The PDK used here is IHP SG13G2 with a modified .lib file: the timing, capacitance and power values were changed, while the .lef, .gds and wire RC files are unchanged. All results below are for the modified .lib, and differ from what the original PDK gives.

File: config.mk
export PLATFORM = ihp-sg13g2
export DESIGN_NAME = edge_threshold
export DESIGN_NICKNAME = d
export VERILOG_FILES = /design/src/rtl/edge_pkg.sv /design/src/rtl/raster_counter.sv /design/src/rtl/edge_threshold.sv
export SDC_FILE = /design/constraint.sdc
export NUM_CORES = 1
export LEC_CHECK = 0
export CORE_ASPECT_RATIO = 1.5
export CORE_UTILIZATION = 62
export DETAILED_ROUTE_END_ITERATION = 16
export DONT_BUFFER_PORTS = 1
export LIB_FILES = /design/modified/sg13g2_stdcell_typ_1p20V_25C.lib
export PLACE_DENSITY_LB_ADDON = 0.1
export SYNTH_ARGS = -nofsm -noshare
export SYNTH_HDL_FRONTEND = slang
export SYNTH_SLANG_ARGS = --single-unit
export TNS_END_PERCENT = 5
File: constraint.sdc
create_clock -name clock -period 2.1 [get_ports clock]
set_input_delay 0.21 -clock clock [delete_from_list [all_inputs] [get_ports clock]]
set_output_delay 0.21 -clock clock [all_outputs]
set_load 0.02 [all_outputs]
File: src/rtl/edge_pkg.sv
// rtl/edge_pkg.sv - shared types and helpers for the edge threshold stage
// Contents: state_t (frame FSM states), default output levels, is_border().
package edge_pkg;

    typedef enum logic {
        S_FIRST = 1'b0,
        S_BODY  = 1'b1
    } state_t;

    localparam logic [7:0] DEFAULT_HIGH_VAL = 8'hFF;
    localparam logic [7:0] DEFAULT_LOW_VAL  = 8'h00;

    // True for pixels on the outer ring of an h x w image.
    function automatic logic is_border(input int unsigned row, input int unsigned col,
                                       input int unsigned h, input int unsigned w);
        return (row == 0) || (row == h - 1) || (col == 0) || (col == w - 1);
    endfunction

endpackage

File: src/rtl/raster_counter.sv
// rtl/raster_counter.sv - row/column position tracker for a raster-order pixel stream
// Ports:
//   clock, reset : clock and synchronous active-high reset
//   adv          : advance one pixel position
//   row, col     : position of the next pixel to be accepted
//   last         : current position is the final pixel of the frame
module raster_counter #(
    parameter int IMG_HEIGHT = 540,
    parameter int IMG_WIDTH  = 720,
    localparam int ROW_W     = $clog2(IMG_HEIGHT),
    localparam int COL_W     = $clog2(IMG_WIDTH)
) (
    input  logic             clock,
    input  logic             reset,
    input  logic             adv,
    output logic [ROW_W-1:0] row,
    output logic [COL_W-1:0] col,
    output logic             last
);

    localparam logic [ROW_W-1:0] ROW_LAST = ROW_W'(IMG_HEIGHT - 1);
    localparam logic [COL_W-1:0] COL_LAST = COL_W'(IMG_WIDTH - 1);

    logic row_end;
    logic col_end;

    assign row_end = (row == ROW_LAST);
    assign col_end = (col == COL_LAST);
    assign last    = row_end & col_end;

    always_ff @(posedge clock) begin
        if (reset) begin
            row <= '0;
            col <= '0;
        end else if (adv) begin
            if (col_end) begin
                col <= '0;
                row <= row_end ? '0 : row + ROW_W'(1);
            end else begin
                col <= col + COL_W'(1);
            end
        end
    end

endmodule

File: src/rtl/edge_threshold.sv
// rtl/edge_threshold.sv - binarises Sobel magnitudes against a per-frame threshold
// Ports:
//   clock, reset                 : clock and synchronous active-high reset
//   in_rd_en, in_empty, in_dout  : pop side of the upstream first-word-fall-through FIFO
//   out_wr_en, out_full, out_din : push side of the downstream FIFO
//   threshold                    : edge threshold, captured with each frame's first pixel
//   edge_count                   : edge-pixel count of the last completed frame
//   frame_done                   : one-cycle pulse on the write of a frame's last pixel
module edge_threshold
    import edge_pkg::*;
#(
    parameter int         IMG_HEIGHT  = 540,
    parameter int         IMG_WIDTH   = 720,
    parameter bit         BORDER_ZERO = 1'b1,
    parameter logic [7:0] HIGH_VAL    = DEFAULT_HIGH_VAL,
    parameter logic [7:0] LOW_VAL     = DEFAULT_LOW_VAL,
    parameter int         CNT_W       = $clog2(IMG_HEIGHT * IMG_WIDTH + 1)
) (
    input  logic             clock,
    input  logic             reset,
    output logic             in_rd_en,
    input  logic             in_empty,
    input  logic [7:0]       in_dout,
    output logic             out_wr_en,
    input  logic             out_full,
    output logic [7:0]       out_din,
    input  logic [7:0]       threshold,
    output logic [CNT_W-1:0] edge_count,
    output logic             frame_done
);

    localparam int ROW_W = $clog2(IMG_HEIGHT);
    localparam int COL_W = $clog2(IMG_WIDTH);

    state_t             state;
    state_t             state_nx;
    logic [7:0]         thr;
    logic [7:0]         thr_q;
    logic               valid_q;
    logic               last_q;
    logic [7:0]         pix_q;
    logic [CNT_W-1:0]   run_cnt;
    logic [ROW_W-1:0]   row;
    logic [COL_W-1:0]   col;
    logic               pos_last;
    logic               accept;
    logic               wr_last;
    logic               border;
    logic               high;

    // Strobes are held low during reset so nothing moves while it is asserted.
    assign out_wr_en  = ~reset & valid_q & ~out_full;
    assign in_rd_en   = ~reset & ~in_empty & (~valid_q | ~out_full);
    assign accept     = in_rd_en;
    assign wr_last    = out_wr_en & last_q;
    assign frame_done = wr_last;
    assign out_din    = pix_q;

    raster_counter #(
        .IMG_HEIGHT (IMG_HEIGHT),
        .IMG_WIDTH  (IMG_WIDTH)
    ) u_pos (
        .clock (clock),
        .reset (reset),
        .adv   (accept),
        .row   (row),
        .col   (col),
        .last  (pos_last)
    );

    assign border = BORDER_ZERO && is_border(32'(row), 32'(col), IMG_HEIGHT, IMG_WIDTH);
    assign high   = ~border & (in_dout > thr);

    // The first pixel of a frame uses the live threshold; the rest of the
    // frame uses the copy captured alongside it.
    always_comb begin
        state_nx = state;
        thr      = thr_q;
        if (state == S_FIRST) begin
            thr = threshold;
            if (accept) begin
                state_nx = S_BODY;
            end
        end else begin
            if (accept && pos_last) begin
                state_nx = S_FIRST;
            end
        end
    end

    always_ff @(posedge clock) begin
        if (reset) begin
            state      <= S_FIRST;
            thr_q      <= '0;
            valid_q    <= 1'b0;
            last_q     <= 1'b0;
            pix_q      <= LOW_VAL;
            run_cnt    <= '0;
            edge_count <= '0;
        end else begin
            state <= state_nx;
            if (accept && (state == S_FIRST)) begin
                thr_q <= threshold;
            end

            if (accept) begin
                valid_q <= 1'b1;
                pix_q   <= high ? HIGH_VAL : LOW_VAL;
                last_q  <= pos_last;
            end else if (out_wr_en) begin
                valid_q <= 1'b0;
            end

            // Clear and add in one step so the next frame's first pixel,
            // accepted in the same cycle as the previous frame's last write,
            // is still counted.
            run_cnt <= (wr_last ? '0 : run_cnt) + CNT_W'(accept & high);
            if (wr_last) begin
                edge_count <= run_cnt;
            end
        end
    end

endmodule
File: ihp-sg13g2_excerpts/config.mk
# From ihp-sg13g2/config.mk (excerpt)
# The design's config.mk overrides what is set with ?=.
export DONT_USE_CELLS += \
sg13g2_lgcp_1 \
sg13g2_sighold \
sg13g2_slgcp_1 \
sg13g2_dfrbp_2
export MIN_ROUTING_LAYER    ?= Metal2
export MAX_ROUTING_LAYER    ?= Metal5
File: ihp-sg13g2_excerpts/tech.lef
# From ihp-sg13g2/lef/sg13g2_tech.lef (excerpt)
LAYER Metal2
  TYPE ROUTING ;
  DIRECTION VERTICAL ;
  PITCH 0.48 ;
  WIDTH 0.20 ;
END Metal2
LAYER Metal3
  TYPE ROUTING ;
  DIRECTION HORIZONTAL ;
  PITCH 0.42 ;
  WIDTH 0.20 ;
END Metal3
LAYER Metal4
  TYPE ROUTING ;
  DIRECTION VERTICAL ;
  PITCH 0.48 ;
  WIDTH 0.20 ;
END Metal4
LAYER Metal5
  TYPE ROUTING ;
  DIRECTION HORIZONTAL ;
  PITCH 0.42 ;
  WIDTH 0.20 ;
END Metal5
# From ihp-sg13g2/lef/sg13g2_stdcell.lef (excerpt)
SITE CoreSite
  CLASS CORE ;
  SIZE 0.48 BY 3.78 ;
END CoreSite
File: ihp-sg13g2_excerpts/setRC.tcl
# From ihp-sg13g2/setRC.tcl (excerpt)
# kohm/um and pF/um, for estimates until the routed wires are extracted.
set_layer_rc -layer Metal2 -resistance 2.53519E-03 -capacitance 1.69121E-04
set_layer_rc -layer Metal3 -resistance 1.54329E-03 -capacitance 1.82832E-04
set_layer_rc -layer Metal4 -resistance 6.31424E-04 -capacitance 1.66454E-04
set_layer_rc -layer Metal5 -resistance 6.84051E-04 -capacitance 8.57431E-05
set_wire_rc -signal -resistance 2.07259E-03 -capacitance 1.73072E-04
set_wire_rc -clock -resistance 2.48603E-03 -capacitance 1.44812E-04
File: ihp-sg13g2_excerpts/modified/cells.lib
/* modified .lib: these are not the original PDK's values */
/* An excerpt, not the whole library; the values are the modified ones that the flow read. Cells:
   for some kinds of gate, the type with the most total area after synthesis of run 1. It also
   covers part of the worst setup path after layout of run 1. Some of that path's arcs have their
   delay table, with only the index points near the path's slews and loads. Of an arc's conditions,
   only those that set its delay on the path are kept. The other tables are samples, cut to their
   first index points. Everything else is left out. */
/* /design/modified/sg13g2_stdcell_typ_1p20V_25C.lib (modified) */
library (sg13g2_stdcell_typ_1p20V_25C) {
  delay_model : table_lookup;
  capacitive_load_unit (1,pf);
  leakage_power_unit : "1pW";
  time_unit : "1ns";
  voltage_unit : "1V";
  nom_voltage : 1.2;
  power_lut_template (POWER_7x7ds1) {
    variable_1 : input_transition_time;
    variable_2 : total_output_net_capacitance;
  }
  lu_table_template (TIMING_DELAY_7x7ds1) {
    variable_1 : input_net_transition;
    variable_2 : total_output_net_capacitance;
  }
  power_lut_template (passive_POWER_7x1ds1) {
    variable_1 : input_transition_time;
  }
  cell (sg13g2_a21oi_1) {
    area : 9.072;
    cell_leakage_power : 136.228;
    pin (Y) {
      direction : "output";
      function : "!((A1*A2)+B1)";
      max_capacitance : 0.3;
      timing () {
        related_pin : "A2";
        timing_sense : negative_unate;
        timing_type : combinational;
        cell_fall (TIMING_DELAY_7x7ds1) {
          index_1 ("0.0186, 0.0966");
          index_2 ("0.001, 0.0234");
          values ( \
            "0.0437264, 0.138243", \
            "0.0725252, 0.175583" \
          );
        }
      }
    }
    pin (A1) {
      direction : "input";
      capacitance : 0.00325503;
    }
    pin (A2) {
      direction : "input";
      capacitance : 0.00329345;
    }
    pin (B1) {
      direction : "input";
      capacitance : 0.00310855;
    }
  }
  cell (sg13g2_and3_1) {
    area : 12.7008;
    cell_leakage_power : 181.861;
    pin (X) {
      direction : "output";
      function : "(A*B*C)";
      max_capacitance : 0.3;
      timing () {
        related_pin : "A";
        timing_sense : positive_unate;
        timing_type : combinational;
        cell_rise (TIMING_DELAY_7x7ds1) {
          index_1 ("0.0186, 0.0966");
          index_2 ("0.001, 0.0234, 0.039");
          values ( \
            "0.0764153, 0.140682, 0.17805", \
            "0.103445, 0.168145, 0.205759" \
          );
        }
      }
    }
    pin (A) {
      direction : "input";
      capacitance : 0.00248501;
    }
    pin (B) {
      direction : "input";
      capacitance : 0.00246412;
    }
    pin (C) {
      direction : "input";
      capacitance : 0.00247203;
    }
  }
  cell (sg13g2_buf_1) {
    area : 7.2576;
    cell_leakage_power : 89.3568;
    pin (X) {
      direction : "output";
      function : "A";
      max_capacitance : 0.3;
    }
    pin (A) {
      direction : "input";
      capacitance : 0.00196915;
    }
  }
  cell (sg13g2_buf_2) {
    area : 9.072;
    pin (X) {
      direction : "output";
      function : "A";
      max_capacitance : 0.6;
      timing () {
        related_pin : "A";
        timing_sense : positive_unate;
        timing_type : combinational;
        cell_rise (TIMING_DELAY_7x7ds1) {
          index_1 ("0.0186, 0.0966");
          index_2 ("0.001, 0.0468");
          values ( \
            "0.0762529, 0.171635", \
            "0.127171, 0.224023" \
          );
        }
      }
    }
    pin (A) {
      direction : "input";
      capacitance : 0.00227876;
    }
  }
  cell (sg13g2_dfrbpq_1) {
    area : 48.9888;
    cell_leakage_power : 510.516;
    pin (Q) {
      direction : "output";
      function : "IQ";
      max_capacitance : 0.3;
    }
    pin (CLK) {
      direction : "input";
      capacitance : 0.00271429;
      internal_power () {
        rise_power (passive_POWER_7x1ds1) {
          index_1 ("0.0186, 0.0966, 0.174");
          values ( \
            "0.0113782, 0.0109803, 0.0110075" \
          );
        }
      }
    }
    pin (D) {
      direction : "input";
      capacitance : 0.00139123;
    }
    pin (RESET_B) {
      direction : "input";
      capacitance : 0.00498493;
    }
    ff (IQ,IQN) {
      clear : "RESET_B'";
      clocked_on : "CLK";
      next_state : "D";
    }
  }
  cell (sg13g2_dfrbpq_2) {
    area : 50.8032;
    pin (Q) {
      direction : "output";
      function : "IQ";
      max_capacitance : 0.6;
      timing () {
        related_pin : "CLK";
        timing_sense : non_unate;
        timing_type : rising_edge;
        cell_rise (TIMING_DELAY_7x7ds1) {
          index_1 ("0.0186, 0.0966, 0.174");
          index_2 ("0.001, 0.0468, 0.078");
          values ( \
            "0.189251, 0.270347, 0.319569", \
            "0.231682, 0.312767, 0.361951", \
            "0.260708, 0.341775, 0.390913" \
          );
        }
      }
    }
    pin (CLK) {
      direction : "input";
      capacitance : 0.00272348;
    }
    pin (D) {
      direction : "input";
      capacitance : 0.00139481;
    }
    pin (RESET_B) {
      direction : "input";
      capacitance : 0.00502811;
    }
    ff (IQ,IQN) {
      clear : "RESET_B'";
      clocked_on : "CLK";
      next_state : "D";
    }
  }
  cell (sg13g2_inv_1) {
    area : 5.4432;
    cell_leakage_power : 61.1131;
    pin (Y) {
      direction : "output";
      function : "!(A)";
      max_capacitance : 0.3;
      timing () {
        related_pin : "A";
        timing_sense : negative_unate;
        timing_type : combinational;
        cell_rise (TIMING_DELAY_7x7ds1) {
          index_1 ("0.0186, 0.0966, 0.174");
          index_2 ("0.001, 0.0234");
          values ( \
            "0.0275567, 0.113762", \
            "0.0533768, 0.170688", \
            "0.0662755, 0.21578" \
          );
        }
      }
    }
    pin (A) {
      direction : "input";
      capacitance : 0.00283878;
    }
  }
  cell (sg13g2_mux2_1) {
    area : 18.144;
    cell_leakage_power : 251.266;
    pin (X) {
      direction : "output";
      function : "(!S*A0)+(S*A1)";
      max_capacitance : 0.3;
      timing () {
        related_pin : "S";
        timing_sense : negative_unate;
        timing_type : combinational;
        when : "(A0 * !A1)";
        cell_fall (TIMING_DELAY_7x7ds1) {
          index_1 ("0.0186, 0.0966");
          index_2 ("0.001, 0.0234");
          values ( \
            "0.133063, 0.196497", \
            "0.165112, 0.228477" \
          );
        }
      }
    }
    pin (A0) {
      direction : "input";
      capacitance : 0.00280836;
    }
    pin (A1) {
      direction : "input";
      capacitance : 0.00291346;
    }
    pin (S) {
      direction : "input";
      capacitance : 0.00510081;
    }
  }
  cell (sg13g2_nand2_1) {
    area : 7.2576;
    cell_leakage_power : 64.184;
    pin (Y) {
      direction : "output";
      function : "!(A*B)";
      max_capacitance : 0.3;
      internal_power () {
        related_pin : "B";
        rise_power (POWER_7x7ds1) {
          index_1 ("0.0186, 0.0966, 0.174");
          index_2 ("0.001, 0.0234, 0.039");
          values ( \
            "0.00157288, 0.00169185, 0.00167195", \
            "0.00144987, 0.00158208, 0.00158627", \
            "0.00154368, 0.00153236, 0.00156228" \
          );
        }
      }
    }
    pin (A) {
      direction : "input";
      capacitance : 0.00271277;
    }
    pin (B) {
      direction : "input";
      capacitance : 0.00279943;
    }
  }
  cell (sg13g2_nand3b_1) {
    area : 12.7008;
    pin (Y) {
      direction : "output";
      function : "!(!A_N*B*C)";
      max_capacitance : 0.3;
      timing () {
        related_pin : "A_N";
        timing_sense : positive_unate;
        timing_type : combinational;
        cell_rise (TIMING_DELAY_7x7ds1) {
          index_1 ("0.0186, 0.0966");
          index_2 ("0.001, 0.0234");
          values ( \
            "0.0818128, 0.178055", \
            "0.131637, 0.228822" \
          );
        }
      }
    }
    pin (A_N) {
      direction : "input";
      capacitance : 0.00208921;
    }
    pin (B) {
      direction : "input";
      capacitance : 0.0027947;
    }
    pin (C) {
      direction : "input";
      capacitance : 0.00281045;
    }
  }
  cell (sg13g2_nor2_1) {
    area : 7.2576;
    cell_leakage_power : 104.484;
    pin (Y) {
      direction : "output";
      function : "!(A+B)";
      max_capacitance : 0.3;
    }
    pin (A) {
      direction : "input";
      capacitance : 0.00276702;
    }
    pin (B) {
      direction : "input";
      capacitance : 0.00265634;
    }
  }
  cell (sg13g2_nor4_2) {
    area : 21.7728;
    pin (Y) {
      direction : "output";
      function : "!(A+B+C+D)";
      max_capacitance : 0.6;
      timing () {
        related_pin : "A";
        timing_sense : negative_unate;
        timing_type : combinational;
        cell_rise (TIMING_DELAY_7x7ds1) {
          index_1 ("0.0186, 0.0966, 0.174");
          index_2 ("0.001, 0.0468");
          values ( \
            "0.136781, 0.47492", \
            "0.168092, 0.506908", \
            "0.188576, 0.530934" \
          );
        }
      }
    }
    pin (A) {
      direction : "input";
      capacitance : 0.00524058;
    }
    pin (B) {
      direction : "input";
      capacitance : 0.00520262;
    }
    pin (C) {
      direction : "input";
      capacitance : 0.00516157;
    }
    pin (D) {
      direction : "input";
      capacitance : 0.00503591;
    }
  }
  cell (sg13g2_o21ai_1) {
    area : 9.072;
    cell_leakage_power : 110.177;
    pin (Y) {
      direction : "output";
      function : "!((A1+A2)*B1)";
      max_capacitance : 0.3;
      timing () {
        related_pin : "B1";
        timing_sense : negative_unate;
        timing_type : combinational;
        when : "(!A1 * A2)";
        cell_rise (TIMING_DELAY_7x7ds1) {
          index_1 ("0.0966, 0.174");
          index_2 ("0.001, 0.0234");
          values ( \
            "0.0429931, 0.12664", \
            "0.0537606, 0.157767" \
          );
        }
      }
      internal_power () {
        related_pin : "B1";
        rise_power (POWER_7x7ds1) {
          index_1 ("0.0186, 0.0966, 0.174");
          index_2 ("0.001, 0.0234, 0.039");
          values ( \
            "0.00110473, 0.00143974, 0.00143476", \
            "0.00100468, 0.00128577, 0.00131119", \
            "0.00110141, 0.00119141, 0.00128036" \
          );
        }
      }
    }
    pin (A1) {
      direction : "input";
      capacitance : 0.00380985;
    }
    pin (A2) {
      direction : "input";
      capacitance : 0.00377488;
    }
    pin (B1) {
      direction : "input";
      capacitance : 0.00362688;
    }
  }
  cell (sg13g2_or3_1) {
    area : 12.7008;
    cell_leakage_power : 93.8807;
    pin (X) {
      direction : "output";
      function : "(A+B+C)";
      max_capacitance : 0.3;
      timing () {
        related_pin : "A";
        timing_sense : positive_unate;
        timing_type : combinational;
        cell_rise (TIMING_DELAY_7x7ds1) {
          index_1 ("0.0186, 0.0966, 0.174");
          index_2 ("0.001, 0.0234");
          values ( \
            "0.0639108, 0.130875", \
            "0.104388, 0.171742", \
            "0.131907, 0.200342" \
          );
        }
      }
    }
    pin (A) {
      direction : "input";
      capacitance : 0.00347627;
    }
    pin (B) {
      direction : "input";
      capacitance : 0.00338702;
    }
    pin (C) {
      direction : "input";
      capacitance : 0.00322013;
    }
  }
  cell (sg13g2_tiehi) {
    area : 7.2576;
    cell_leakage_power : 82.4539;
    pin (L_HI) {
      direction : "output";
      function : "1";
    }
  }
  cell (sg13g2_xnor2_1) {
    area : 14.5152;
    cell_leakage_power : 134.389;
    pin (Y) {
      direction : "output";
      function : "!(A^B)";
      max_capacitance : 0.3;
    }
    pin (A) {
      direction : "input";
      capacitance : 0.00545314;
    }
    pin (B) {
      direction : "input";
      capacitance : 0.00493566;
    }
  }
  cell (sg13g2_xor2_1) {
    area : 14.5152;
    pin (X) {
      direction : "output";
      function : "(A^B)";
      max_capacitance : 0.3;
      timing () {
        related_pin : "B";
        timing_sense : positive_unate;
        timing_type : combinational;
        when : "!A";
        cell_fall (TIMING_DELAY_7x7ds1) {
          index_1 ("0.0186, 0.0966");
          index_2 ("0.001, 0.0234");
          values ( \
            "0.086632, 0.151807", \
            "0.12003, 0.186751" \
          );
        }
      }
    }
    pin (A) {
      direction : "input";
      capacitance : 0.00557291;
    }
    pin (B) {
      direction : "input";
      capacitance : 0.00498154;
    }
  }
}
The following results are with the modified .lib, not the original.
## Word level (Yosys, flattened, before mapping)

Cells that the tools add are included.

| word-level totals | value |
|---|---|
| register bits after elaboration | 77 |
| logic and storage cells | 49 |
| input port bits | 20 |
| output and inout port bits | 30 |

| operators by class | value |
|---|---|
| $add $sub $neg | 3 |
| bitwise gates (word level) | 15 |
| equality and inequality tests | 2 |
| muxes and demuxes | 10 |
| order comparisons | 1 |
| reduce and logical (&&, ||, !) cells | 9 |

Operator list:

| kind | number |
|---|---|
| 10-bit by 1-bit adder with 10-bit output (second input constant) | 2 |
| 10-bit equality test (second input constant) | 2 |
| 10-bit logical NOT | 2 |
| 10-bit 2-to-1 mux | 2 |
| 19-bit by 1-bit adder with 19-bit output | 1 |
| 19-bit 2-to-1 mux | 1 |
| 8-bit 2-to-1 mux | 2 |
| 1-bit AND | 8 |
| 8-bit > comparator | 1 |
| 1-bit NOT | 6 |
| 1-bit 2-to-1 mux | 5 |
| 1-bit logical OR | 3 |
| 1-bit logical AND | 2 |
| 2-bit AND reduction | 1 |
| 2-bit nonzero test | 1 |
| 1-bit OR | 1 |

## Depth between registers and ports, before layout

Gate-level depths: netlist of run 1.

| depth | value |
|---|---|
| depth in word-level cells | 8 |
| gate-level depth with buffers | 10 |
| gate-level depth less buffers | 9 |

## By module

Synthesis of run 1 repeated with hierarchy kept, for this count alone.

| unflattened totals | value |
|---|---|
| cell total of the unflattened synthesis | 427 |
| area, all modules | 7054.3 um^2 |

By module, submodules not included:

| module | times used | area an instance (um^2) | cells each |
|---|---|---|---|
| edge_threshold | 1 | 5149.2 | 319 |
| raster_counter | 1 | 1905.1 | 108 |

## Worst setup path before layout of run 1

No wires, ideal clock.

| timing path | value |
|---|---|
| path type | register to register |
| from | register run_cnt[1] |
| to | register run_cnt[18] |
| slack | 0.432 ns |
| data arrival time | 1.531 ns |
| setup time | 0.137 ns |
| data required time | 1.963 ns |
| stages on the path, launching flop included | 8 |
| cells stage by stage | dfrbpq_1 nand4_1 nor2_2 and3_1 buf_8 nand3_1 nor3_2 mux2_1 |

| between the ends | value |
|---|---|
| word-level cells in the longest chain between the ends | 2 |

RTL lines:

| item | RTL line | RTL |
|---|---|---|
| start: declaration | edge_threshold.sv:42 | `logic [CNT_W-1:0] run_cnt;` |
| start signal: assignment | edge_threshold.sv:117 | `run_cnt <= (wr_last ? '0 : run_cnt) + CNT_W'(accept & high);` |
| 19-bit 2-to-1 mux | edge_threshold.sv:117 |  |
| 19-bit by 1-bit adder with 19-bit output | edge_threshold.sv:117 |  |

Every way passes these cells.
A chain may end at the register's enable or synchronous reset.

## Worst setup path after layout of run 1

| timing path | value |
|---|---|
| from | register state |
| to | register run_cnt[7] |

| between the ends | value |
|---|---|
| word-level cells in the longest chain between the ends | 5 |

RTL lines:

| item | RTL line | RTL |
|---|---|---|
| start: declaration | edge_threshold.sv:35 | `state_t state;` |
| start signal: assignment | edge_threshold.sv:101 | `state <= state_nx;` |
| 8-bit 2-to-1 mux | edge_threshold.sv:79 | `if (state == S_FIRST) begin` |
| 8-bit > comparator | edge_threshold.sv:72 | `assign high = ~border & (in_dout > thr);` |
| 1-bit AND | edge_threshold.sv:72 |  |
| 1-bit AND | edge_threshold.sv:117 |  |
| 19-bit by 1-bit adder with 19-bit output | edge_threshold.sv:117 |  |

Every way passes these cells.

## Use of the excerpt's cells after synthesis of run 1

Cells by type:

| library cell | number | area of all instances (um^2) |
|---|---|---|
| dfrbpq_1 | 70 | 3429.2 |
| o21ai_1 | 49 | 444.5 |
| nand2_1 | 39 | 283.0 |
| a21oi_1 | 29 | 263.1 |
| mux2_1 | 12 | 217.7 |
| xnor2_1 | 14 | 203.2 |
| xor2_1 | 14 | 203.2 |
| nor2_1 | 27 | 196.0 |
| or3_1 | 13 | 165.1 |
| buf_1 | 20 | 145.2 |
| inv_1 | 20 | 108.9 |
| nand3b_1 | 8 | 101.6 |
| and3_1 | 6 | 76.2 |
| nor4_2 | 1 | 21.8 |
| tiehi | 1 | 7.3 |
| other types (21) | 88 | 1005.1 |
| all cells | 411 | 6871.0 |

## Cell delays on the worst setup path of the routed design of run 1

Extracted parasitics: loads include the wires, and delays are computed at the effective capacitance, not at the whole load.

| start of the path | value |
|---|---|
| path type | register to register |
| clock arrival at the launching flip-flop | 0.4543 ns |

Arc by arc:

| library cell | timing arc | edges | wire delay to the input (ns) | input transition (ns) | fanout | load (pF) | arc delay (ns) |
|---|---|---|---|---|---|---|---|
| dfrbpq_2 | CLK to Q | rise to rise | 0.0000 | 0.0476 | 6 | 0.0370 | 0.2686 |
| buf_2 | A to X | rise to rise | 0.0001 | 0.0963 | 6 | 0.0296 | 0.1872 |
| mux2_1 | S to X | rise to fall | 0.0002 | 0.0963 | 3 | 0.0143 | 0.2025 |
| xor2_1 | B to X | fall to fall | 0.0001 | 0.0646 | 1 | 0.0084 | 0.1280 |
| nor4_2 | A to Y | fall to rise | 0.0001 | 0.0783 | 2 | 0.0134 | 0.2524 |
| a221oi_1 | A2 to Y | rise to fall | 0.0002 | 0.2087 | 1 | 0.0053 | 0.1427 |
| o21ai_1 | B1 to Y | fall to rise | 0.0000 | 0.0990 | 6 | 0.0216 | 0.1209 |
| buf_4 | A to X | rise to rise | 0.0002 | 0.2089 | 8 | 0.0394 | 0.2517 |
| nand3b_1 | A_N to Y | rise to rise | 0.0006 | 0.0822 | 1 | 0.0048 | 0.1389 |
| a21oi_1 | A2 to Y | rise to fall | 0.0000 | 0.0764 | 1 | 0.0041 | 0.0791 |

| end of the path | value |
|---|---|
| data arrival time | 2.2278 ns |
| data required time | 2.4210 ns |
| slack | 0.1931 ns |

The following results are with the modified .lib, not the original.
==> results by group, run 1 <==
Clock tree
  • CTS clk-pin slew, worst paths: 0.05 ns
  • CTS sink count: 70
  • CTS tree: done
  • Max clock buf depth: 2
  • H-tree levels: 4
  • Clock latency on the worst-skew pair: 0.46 ns
  • Post-CTS Setup Inserts: 0
  • CTS Buf Count: 17
  • CTS root buffer: buf_4

Logic synthesis
  • Count leader, synth: dfrbpq_1
  • Count of cell types in the netlist: 36
  • Sequential fraction of the synthesis area: 49.9%
  • Register bit total from synthesis: 70
  • Syn Area/Cell: 16.7 um2
  • Area share of the largest cell type after synthesis: 49.9%
  • Ranking of synthesized cells by area: dfrbpq_1, o21ai_1, nand2_1, a21oi_1, mux2_1
  • Commonest cells in the netlist: dfrbpq_1, o21ai_1, nand2_1
  • Largest family of logic cells by synthesized area: simple AND/OR/NAND/NOR gates
  • Ys Warns: 1
  • Simple logic cell fraction of the synthesized area: 23.4%
  • Xor/xnor cell area share of the yosys netlist: 5.92%
  • Compound-cell area share of the yosys netlist: 11.8%
  • Ys flop type: dfrbpq_1
  • Mux cell area share after synthesis: 3.17%
  • Post-Syn Area: 6870 um2
  • Cell taking the most area after synthesis: dfrbpq_1
  • Gate Count Post-Synth: 411

Final layout
  • Fin util: 75.5%
  • Nets: 541
  • Share of cells above drive strength 1: 6.99%
  • Post-route cell area: 8050 um2
  • Fill cells: 453
  • Synth-to-layout area growth: 17.1%
  • Antenna diodes: 0

Run status
  • Status: finished, violations left
  • Violated checks: fanout limit

Place
  • Final Wtd Congestion: 0.495
  • Dpl hpwl: 8.05 mm
  • Place WS: 0.108 ns
  • Placed Area: 7300 um2
  • Port Buffers: 0

Worst setup path
  • Critical Path RT: 2.42 ns
  • Crit path from: state
  • Critical-path maximum fanout: 8
  • Slowest CP cell: dfrbpq_2
  • Reg2reg start: state
  • CP max stage delay: 0.27 ns
  • CP Class: reg2reg
  • Critical Path End Type: flip-flop
  • Critical path cell sequence: buf_2 > mux2_1 > xor2_1 > nor4_2 > a221oi_1 > o21ai_1 > buf_4 > nand3b_1 > a21oi_1
  • CP top delay family: buffers and inverters
  • CP Buf/Inv Count: 2
  • Worst Path Arrival: 2.23 ns
  • CP Launch Type: flip-flop

Drt
  • Routed WL: 11.5 mm
  • # DRC: 0
  • Vias per cell: 5.75
  • DR WL/cell: 21.7 um
  • Antenna violation net count after detailed routing: 0
  • Via count: 3042
  • DR iter-0 viols: 145
  • Drt pass-1 iters: 4

Pwr
  • Clk pwr share: 27.8%
  • Logic pwr share: 5.0%
  • Sequential power share: 67.3%
  • Psw: 0.000455 W
  • Maximum vdd drop: 4.07 mV
  • Net Sw Frac: 16.4%
  • PwrDens: 346 nW/um2
  • P_int: 0.00233 W
  • P_leak: 250 nW

GRT
  • Vias in the first global route: 2876
  • Largest net degree at the start of global routing: 51
  • All-Layer GR Usage: 8.15%
  • Initial antenna violation count: 0
  • First-pass GRT wire length: 17.9 mm
  • GRT overflow: 0

Worst hold path
  • Hold crit path type: in2reg
  • Min-delay src: reset

STA
  • Final max-slew violation count: 0
  • Max-fanout violation count: 1
  • TNS Setup: 0 ns
  • Clock Skews: 0.00906 ns
  • Worst-Margin Slew: 0.910 ns
  • Final hold viol count: 0
  • Unrepaired setup endpoints after global routing: false
  • Max frequency: 0.524 GHz
  • Final WS setup: 0.193 ns
  • Final Cycle Share: 90.8%
  • Hold slack: 0.00814 ns
  • Final setup vio count: 0
  • Rel. slew slack: 63.7%
  • Final worst path period need: 1.91 ns

Die
  • Number of I/O pins: 50
  • Initial Util: 64.5%
  • Die footprint: 19800 um2
  • Die Height: 164 um
  • Die Width: 121 um
  • Num rows: 33
  • Tapcell count: 0
  • Area of the core: 10700 um2

Job
  • Max-cap violation count: 0
-- placed cells by master (no fill, tap or decap), drive strengths merged --
master and n:
xnor2 14, a21o 1, a22oi 3, nor4 5
nand2 40, and3 6, or3 15, nand3 10
dfrbpq 70, inv 30, xor2 14, nor3 9
tiehi 70, buf 54, dlygate4sd3 12, mux2 12
or4 2, a221oi 2, and2 7, o21ai 49
and4 5, nor2 29, a21oi 31, nor2b 3
nand2b 13, nand4 13, or2 2, nand3b 8
-- logic make-up (layout without fill, tap and decap cells) --
group | after synthesis | after routing
mux | 12 | 12
flops | 70 | 70
compound gates | 86 | 86
xor+xnor | 28 | 28
other cells | 1 | 70
simple gates | 167 | 167
buf+inv | 47 | 96
-- sequential cells by signal (all words and copies together), names as in the netlist --
signal and flops:
u_pos.row 10, u_pos.col 10, valid_q 1, edge_count 19
thr_q 8, out_din 1, run_cnt 19, state 1
last_q 1
-- repair_timing --
action	in CTS	in global routing
hold buffers	11	1
gates resized for setup	0	6
setup endpoints to repair	0	21
hold endpoints to repair	49	3
-- area by class of cell --
type / instances / area [um2] / share of cell area (%)
clock inverters: 10 / 54.4 / 0.676
repair buffers: 49 / 495 / 6.16
multi-input cells: 293 / 3060 / 38.0
flip-flops and latches: 70 / 3430 / 42.6
tie cells: 70 / 508 / 6.31
inverters: 20 / 109 / 1.35
clock buffers: 17 / 392 / 4.87
-- through the flow --
stage               total power [W]  std cells
finish                      0.00278        529
global route                0.00287        529
CTS                         0.00279        519
detailed placement          0.00201        481
global placement            0.00200        481
floorplan                   0.00200        480
-- worst reg2reg max path, delay by kind of cell (launching register included) --
family                 cells  stage delay, ns
AND/OR/NAND/NOR            2            0.39
XOR/XNOR                   1            0.13
flip-flops                 1            0.27
AO/OA/AOI/OAI              3            0.34
multiplexers               1            0.20
buffers and inverters      2            0.44
-- worst paths after layout --
path,slack (ns),end,cells past startpoint
hold reg to reg,0.34,thr_q[5],2
setup / recovery,0.19,run_cnt[7],9
setup reg to reg,0.19,run_cnt[7],9
hold / removal,0.008,u_pos.row[2],2
-- metal layers --
layer | part of all wire, % | up-vias | routed length (um) | GRT usage, %
Metal5 | 0 | - | 0 | 0
Metal4 | 3.7 | 0 | 422 | 0
Metal3 | 37 | 80 | 4190 | 10.4
Metal2 | 60 | 1326 | 6850 | 23.6
Metal1 | - | 1636 | - | -
-- power by group through the flow --
| stage | registers, W | logic, W | clock network [W] |
|---|---|---|---|
| 2_1_floorplan | 0.00190 | 0.000101 | 0 |
| 3_3_place_gp | 0.00190 | 0.000105 | 0 |
| 3_5_place_dp | 0.00190 | 0.000108 | 0 |
| 4_1_cts | 0.00187 | 0.000129 | 0.000788 |
| 5_1_grt | 0.00187 | 0.000155 | 0.000848 |
| 6_report | 0.00187 | 0.000138 | 0.000772 |
Power figures use the tool's default switching activity.
==> run 2, diff against run 1 <==
- HOLD_SLACK_MARGIN: unset -> 0.05
- MAX_ROUTING_LAYER: unset -> Metal4
The following results are with the modified .lib, not the original.
==> results by group, run 2 (synthesized netlist as in run 1, its figures left out) <==
Clock tree
  • CTS sink count: 70 (unchanged)
  • Post-CTS Setup Inserts: 0 (unchanged)
  • H-tree levels: 4 (unchanged)
  • CTS tree: done
  • CTS clk-pin slew, worst paths: 0.05 ns (about the same)
  • Max clock buf depth: 2 (unchanged)
  • CTS root buffer: buf_4
  • CTS Buf Count: 17 (unchanged)
  • Clock latency on the worst-skew pair: 0.45 ns (about the same)

STA
  • Worst-Margin Slew: 0.910 ns (+0.0000321 ns)
  • Final Cycle Share: 96.6% (+5.8 points)
  • Unrepaired setup endpoints after global routing: true
  • Final worst path period need: 2.03 ns (+0.123 ns)
  • Final WS setup: 0.0705 ns (-0.123 ns)
  • Clock Skews: 0.00553 ns (-0.00353 ns)
  • Final hold viol count: 0 (unchanged)
  • Rel. slew slack: 63.7% (about the same)
  • Final max-slew violation count: 0 (unchanged)
  • Max frequency: 0.493 GHz (-6.0%)
  • Final setup vio count: 0 (unchanged)
  • Max-fanout violation count: 1 (unchanged)

Drt
  • DR iter-0 viols: 195 (+34%)
  • Routed WL: 11.4 mm (-0.98%)
  • Drt pass-1 iters: 4 (unchanged)
  • Vias per cell: 5.77 (+0.36%)
  • Via count: 3053 (+0.36%)
  • # DRC: 0 (unchanged)
  • Antenna violation net count after detailed routing: 0 (unchanged)
  • DR WL/cell: 21.5 um (-0.98%)

Pwr
  • Overall power: 0.00277 W (-0.27%)
  • Maximum vdd drop: 2.73 mV (-33%)
  • P_leak: 249 nW (-0.37%)
  • PwrDens: 345 nW/um2 (-0.12%)

Final layout
  • Fill cells: 461 (+1.8%)
  • Commonest non-fill, non-tap cell in the layout: tiehi
  • Share of cells above drive strength 1: 6.81% (-0.19 points)
  • Antenna diodes: 0 (unchanged)
  • Nets: 541 (unchanged)
  • Post-route cell area: 8030 um2 (-0.16%)
  • Top Registers: edge_count: 19 flops, run_cnt: 19 flops
  • Synth-to-layout area growth: 16.9%
  • Most frequent cells in the layout: tiehi, dfrbpq_1, o21ai_1, nand2_1, buf_1

Worst setup path
  • CP Launch Type: input pin
  • Slowest CP cell: dlygate4sd3_1
  • CP Class: in2reg
  • Critical-path maximum fanout: 6 (-2)
  • CP max stage delay: 0.52 ns (+0.25 ns)
  • Critical Path RT: 2.41 ns (about the same)
  • Worst Path Arrival: 2.34 ns (+0.11 ns)
  • FF-to-FF setup slack: 0.16 ns (-0.03 ns)
  • Critical path cell sequence: dlygate4sd3_1 > nor2_1 > nand2_1 > buf_1 > nor2_1 > buf_1 > nand2_1 > a21oi_1 > dlygate4sd3_1
  • Critical Path End Type: flip-flop

Die
  • Die Width: 121 um (unchanged)
  • Initial Util: 64.5% (unchanged)
  • Area of the core: 10700 um2 (unchanged)
  • Die footprint: 19800 um2 (unchanged)
  • Num rows: 33 (unchanged)
  • Tapcell count: 0 (unchanged)
  • Number of I/O pins: 50 (unchanged)
  • Die Height: 164 um (unchanged)

GRT
  • Largest net degree at the start of global routing: 53 (+3.9%)
  • All-Layer GR Usage: 11.3% (+3.1 points)
  • Vias in the first global route: 2896 (+0.70%)
  • Initial antenna violation count: 0 (unchanged)
  • First-pass GRT wire length: 17.9 mm (+0.12%)
  • GRT overflow: 0 (unchanged)

Run status
  • Violated checks: fanout limit
  • Status: finished, violations left

Job
  • Max-cap violation count: 0 (unchanged)

Place
  • Final Wtd Congestion: 0.611 (+24%)
  • Placed Area: 7300 um2 (unchanged)
  • Port Buffers: 0 (unchanged)
  • Dpl hpwl: 8.05 mm (unchanged)
  • Place WS: 0.108 ns (unchanged)

Worst hold path
  • Hold crit path type: in2reg
## run 2: path summary, 6_finish.rpt
kind                            startpoint            to  depth (start not counted)
worst max register to register     valid_q      thr_q[6]                          8
worst max-delay path              in_empty      thr_q[6]                          9
worst min register to register    thr_q[5]      thr_q[5]                          2
worst min-delay path                 reset  u_pos.col[3]                          4
## run 2: repair_timing
item | CTS | global route
resized for setup | 0 | 5
hold buffers | 11 | 0
endpoints found under the hold margin | 55 | 0
endpoints found under the setup margin | 0 | 21
## run 2: power by group
part / internal, W / switching (W)
clock: 0.000410 / 0.000356
sequential: 0.00186 / 0.00000693
combinational: 0.0000501 / 0.0000867
## run 2: critical path, delay by kind of cell
family / cells / cell delay, ns
buffers and inverters: 4 / 1.45
AOI/OAI and AO/OA: 1 / 0.08
and+or+nand+nor: 4 / 0.59
## run 2: layout make-up
type                    count  area (um2)  area share [%]
clock inverters            10        54.4           0.678
clock buffers              17         392            4.88
tie cells                  70         508            6.32
repair buffers             49         486            6.05
flip-flops and latches     70        3430            42.7
multi-input cells         293        3050            38.0
inverters                  20         109            1.36
## run 2: metrics by stage
step	util, %	hold slack, ns	cells	setup TNS, ns
5_1_grt	75.4	0.0768	529	-0.0841
3_3_place_gp	68.5	0.290	481	0
4_1_cts	74.4	0.0561	519	0
3_5_place_dp	68.5	0.291	481	0
6_report	75.4	0.0612	529	0
2_1_floorplan	-	0.290	480	0
## run 2: layer usage
metal   part of all wire, %  vias up  track usage, %  wire length (um)
Metal5                    0        -               -                 0
Metal4                  4.1        0               0               470
Metal3                   37       80            10.4              4230
Metal2                   59     1339            23.7              6650
Metal1                    -     1634               -                 -
==> run 3, diff against run 2 <==
- CORE_ASPECT_RATIO: 1.5 -> unset
- RECOVER_POWER: unset -> 25
- SLEW_MARGIN: unset -> 10
The following results are with the modified .lib, not the original.
==> results by group, run 3 (synthesized netlist as in run 1, its figures left out) <==
GRT
  • GRT overflow: 0 (unchanged)
  • Initial antenna violation count: 0 (unchanged)
  • Largest net degree at the start of global routing: 51 (-3.8%)
  • First-pass GRT wire length: 18.3 mm (+2.2%)
  • All-Layer GR Usage: 11.5% (+0.17 points)
  • Vias in the first global route: 2966 (+2.4%)

Die
  • Tapcell count: 0 (unchanged)
  • Number of I/O pins: 50 (unchanged)
  • Area of the core: 10700 um2 (+0.20%)
  • Die footprint: 19700 um2 (-0.77%)
  • Die Width: 140 um (+16%)
  • Initial Util: 64.3% (-0.13 points)
  • Die Height: 140 um (-14%)
  • Num rows: 27 (-18%)

Clock tree
  • Clock latency on the worst-skew pair: 0.45 ns (about the same)
  • CTS clk-pin slew, worst paths: 0.05 ns (about the same)
  • H-tree levels: 4 (unchanged)
  • CTS tree: done
  • CTS Buf Count: 17 (unchanged)
  • CTS sink count: 70 (unchanged)
  • Max clock buf depth: 2 (unchanged)
  • CTS root buffer: buf_4

Worst setup path
  • Critical path cell sequence: buf_8 > mux2_1 > nand2b_1 > nand2_1 > a221oi_1 > o21ai_1 > buf_2 > nor3_2 > mux2_1
  • Worst Path Arrival: 2.28 ns (-0.06 ns)
  • FF-to-FF setup slack: 0.13 ns (-0.03 ns)
  • CP max stage delay: 0.28 ns (-0.24 ns)
  • Critical-path maximum fanout: 8 (+2)
  • CP Class: reg2reg
  • Slowest CP cell: dfrbpq_2
  • CP top delay family: compound AO/OA/AOI/OAI gates
  • Reg2reg path depth: 9 (+1)
  • Critical Path End Type: flip-flop
  • Critical Path Most Common Cell: mux2_1
  • Critical Path RT: 2.42 ns (about the same)
  • CP Buf/Inv Count: 2 (-2)
  • RR Endpoint: run_cnt[18]
  • CP Launch Type: flip-flop
  • Reg2reg start: state

Drt
  • Antenna violation net count after detailed routing: 0 (unchanged)
  • DR iter-0 viols: 191 (-2.1%)
  • # DRC: 0 (unchanged)
  • Vias per cell: 5.82 (+0.79%)
  • Routed WL: 11.7 mm (+3.3%)
  • DR WL/cell: 22.1 um (+3.1%)
  • Drt pass-1 iters: 4 (unchanged)
  • Via count: 3083 (+0.98%)

STA
  • Unrepaired setup endpoints after global routing: false
  • Final WS setup: 0.134 ns (+0.0638 ns)
  • Final worst path period need: 1.97 ns (-0.0638 ns)
  • TNS Setup: 0 ns (unchanged)
  • Final Cycle Share: 93.6% (-3.0 points)
  • Final hold viol count: 0 (unchanged)
  • Final max-slew violation count: 0 (unchanged)
  • Worst-Margin Slew: 0.898 ns (-0.0122 ns)
  • Rel. slew slack: 64.2% (+0.49 points)
  • Max-fanout violation count: 1 (unchanged)
  • Max frequency: 0.509 GHz (+3.2%)
  • Final setup vio count: 0 (unchanged)
  • Clock Skews: 0.00693 ns (+0.00139 ns)

Pwr
  • Overall power: 0.00277 W (about the same)
  • Maximum vdd drop: 2.69 mV (-1.6%)
  • P_leak: 247 nW (-0.94%)
  • PwrDens: 344 nW/um2 (-0.26%)

Worst hold path
  • Min-delay src: out_full
  • WHS Path Cells: 4 (unchanged)
  • Hold crit path type: in2reg
  • Hold endpoint: u_pos.col[3]

Final layout
  • Commonest non-fill, non-tap cell in the layout: tiehi
  • Area taken by multi-input logic gates: 3050 um2 (unchanged)
  • Most frequent cells in the layout: tiehi, dfrbpq_1, o21ai_1, nand2_1, buf_1
  • Antenna diodes: 0 (unchanged)
  • Register area: 3430 um2 (unchanged)
  • Fin util: 75.5% (about the same)
  • Synth-to-layout area growth: 17.3%
  • Post-route cell area: 8060 um2 (+0.29%)
  • Top Registers: edge_count: 19 flops, run_cnt: 19 flops
  • Share of cells above drive strength 1: 6.60% (-0.20 points)
  • Fill cells: 469 (+1.7%)
  • Nets: 542 (+0.18%)

Place
  • Final Wtd Congestion: 0.651 (+6.4%)
  • Port Buffers: 0 (unchanged)
  • Dpl hpwl: 7.82 mm (-2.8%)
  • Placed Area: 7290 um2 (-0.20%)
  • Place WS: 0.00953 ns (-0.0986 ns)

Run status
  • Violated checks: fanout limit
  • Status: finished, violations left

Job
  • Max-cap violation count: 0 (unchanged)
## run 3: area by class of cell
class | count | area share [%]
Timing Repair Buffer | 50 | 6.33
Inverter | 20 | 1.35
Sequential cell | 70 | 42.6
Multi-Input combinational cell | 293 | 37.9
Clock inverter | 10 | 0.676
Tie cell | 70 | 6.30
Clock buffer | 17 | 4.86
## run 3: timing repair
item | in CTS | in global routing
pin swaps | 0 | 3
setup endpoints to repair | 3 | 14
hold buffers | 12 | 0
hold endpoints to repair | 53 | 0
gates resized for setup | 2 | 4
setup buffers | 0 | 3
## run 3: routing by layer
metal | global-route usage, % | routed length [um] | vias to the layer above | part of all wire (%)
Metal4 | 0.0710 | 394 | 0 | 3.4
Metal1 | - | - | 1629 | -
Metal2 | 23.1 | 6760 | 1376 | 58
Metal3 | 11.3 | 4570 | 78 | 39
Metal5 | - | 0 | - | 0
## run 3: power breakdown
part | switching [W] | internal [W] | total (W)
clock | 0.000352 | 0.000410 | 0.000761
combinational | 0.0000904 | 0.0000500 | 0.000140
sequential | 0.00000823 | 0.00186 | 0.00187
## run 3: through the flow
stage | cells | hold slack [ns]
6_report | 530 | 0.148
5_1_grt | 530 | 0.162
4_1_cts | 518 | 0.127
3_5_place_dp | 479 | 0.290
3_3_place_gp | 479 | 0.285
2_1_floorplan | 480 | 0.290
## run 3: how the worst max path moves through the flow
| stage | from | endpoint | slack, ns | cells past startpoint |
|---|---|---|---|---|
| after global routing | valid_q | frame_done | 0.02 | 6 |
| after global placement | state | run_cnt[2] | 0.12 | 9 |
| after detailed placement | state | run_cnt[5] | 0.01 | 9 |
| after CTS | state | run_cnt[18] | 0.06 | 9 |
| final | state | run_cnt[18] | 0.13 | 9 |
| after floorplan | run_cnt[1] | run_cnt[18] | 0.43 | 7 |
## run 3: tightest hold or removal path, stage by stage
cell and delay [ns]:
nand2_1 0.11, and3_1 0.12, xnor2_1 0.08, nor2_1 0.03
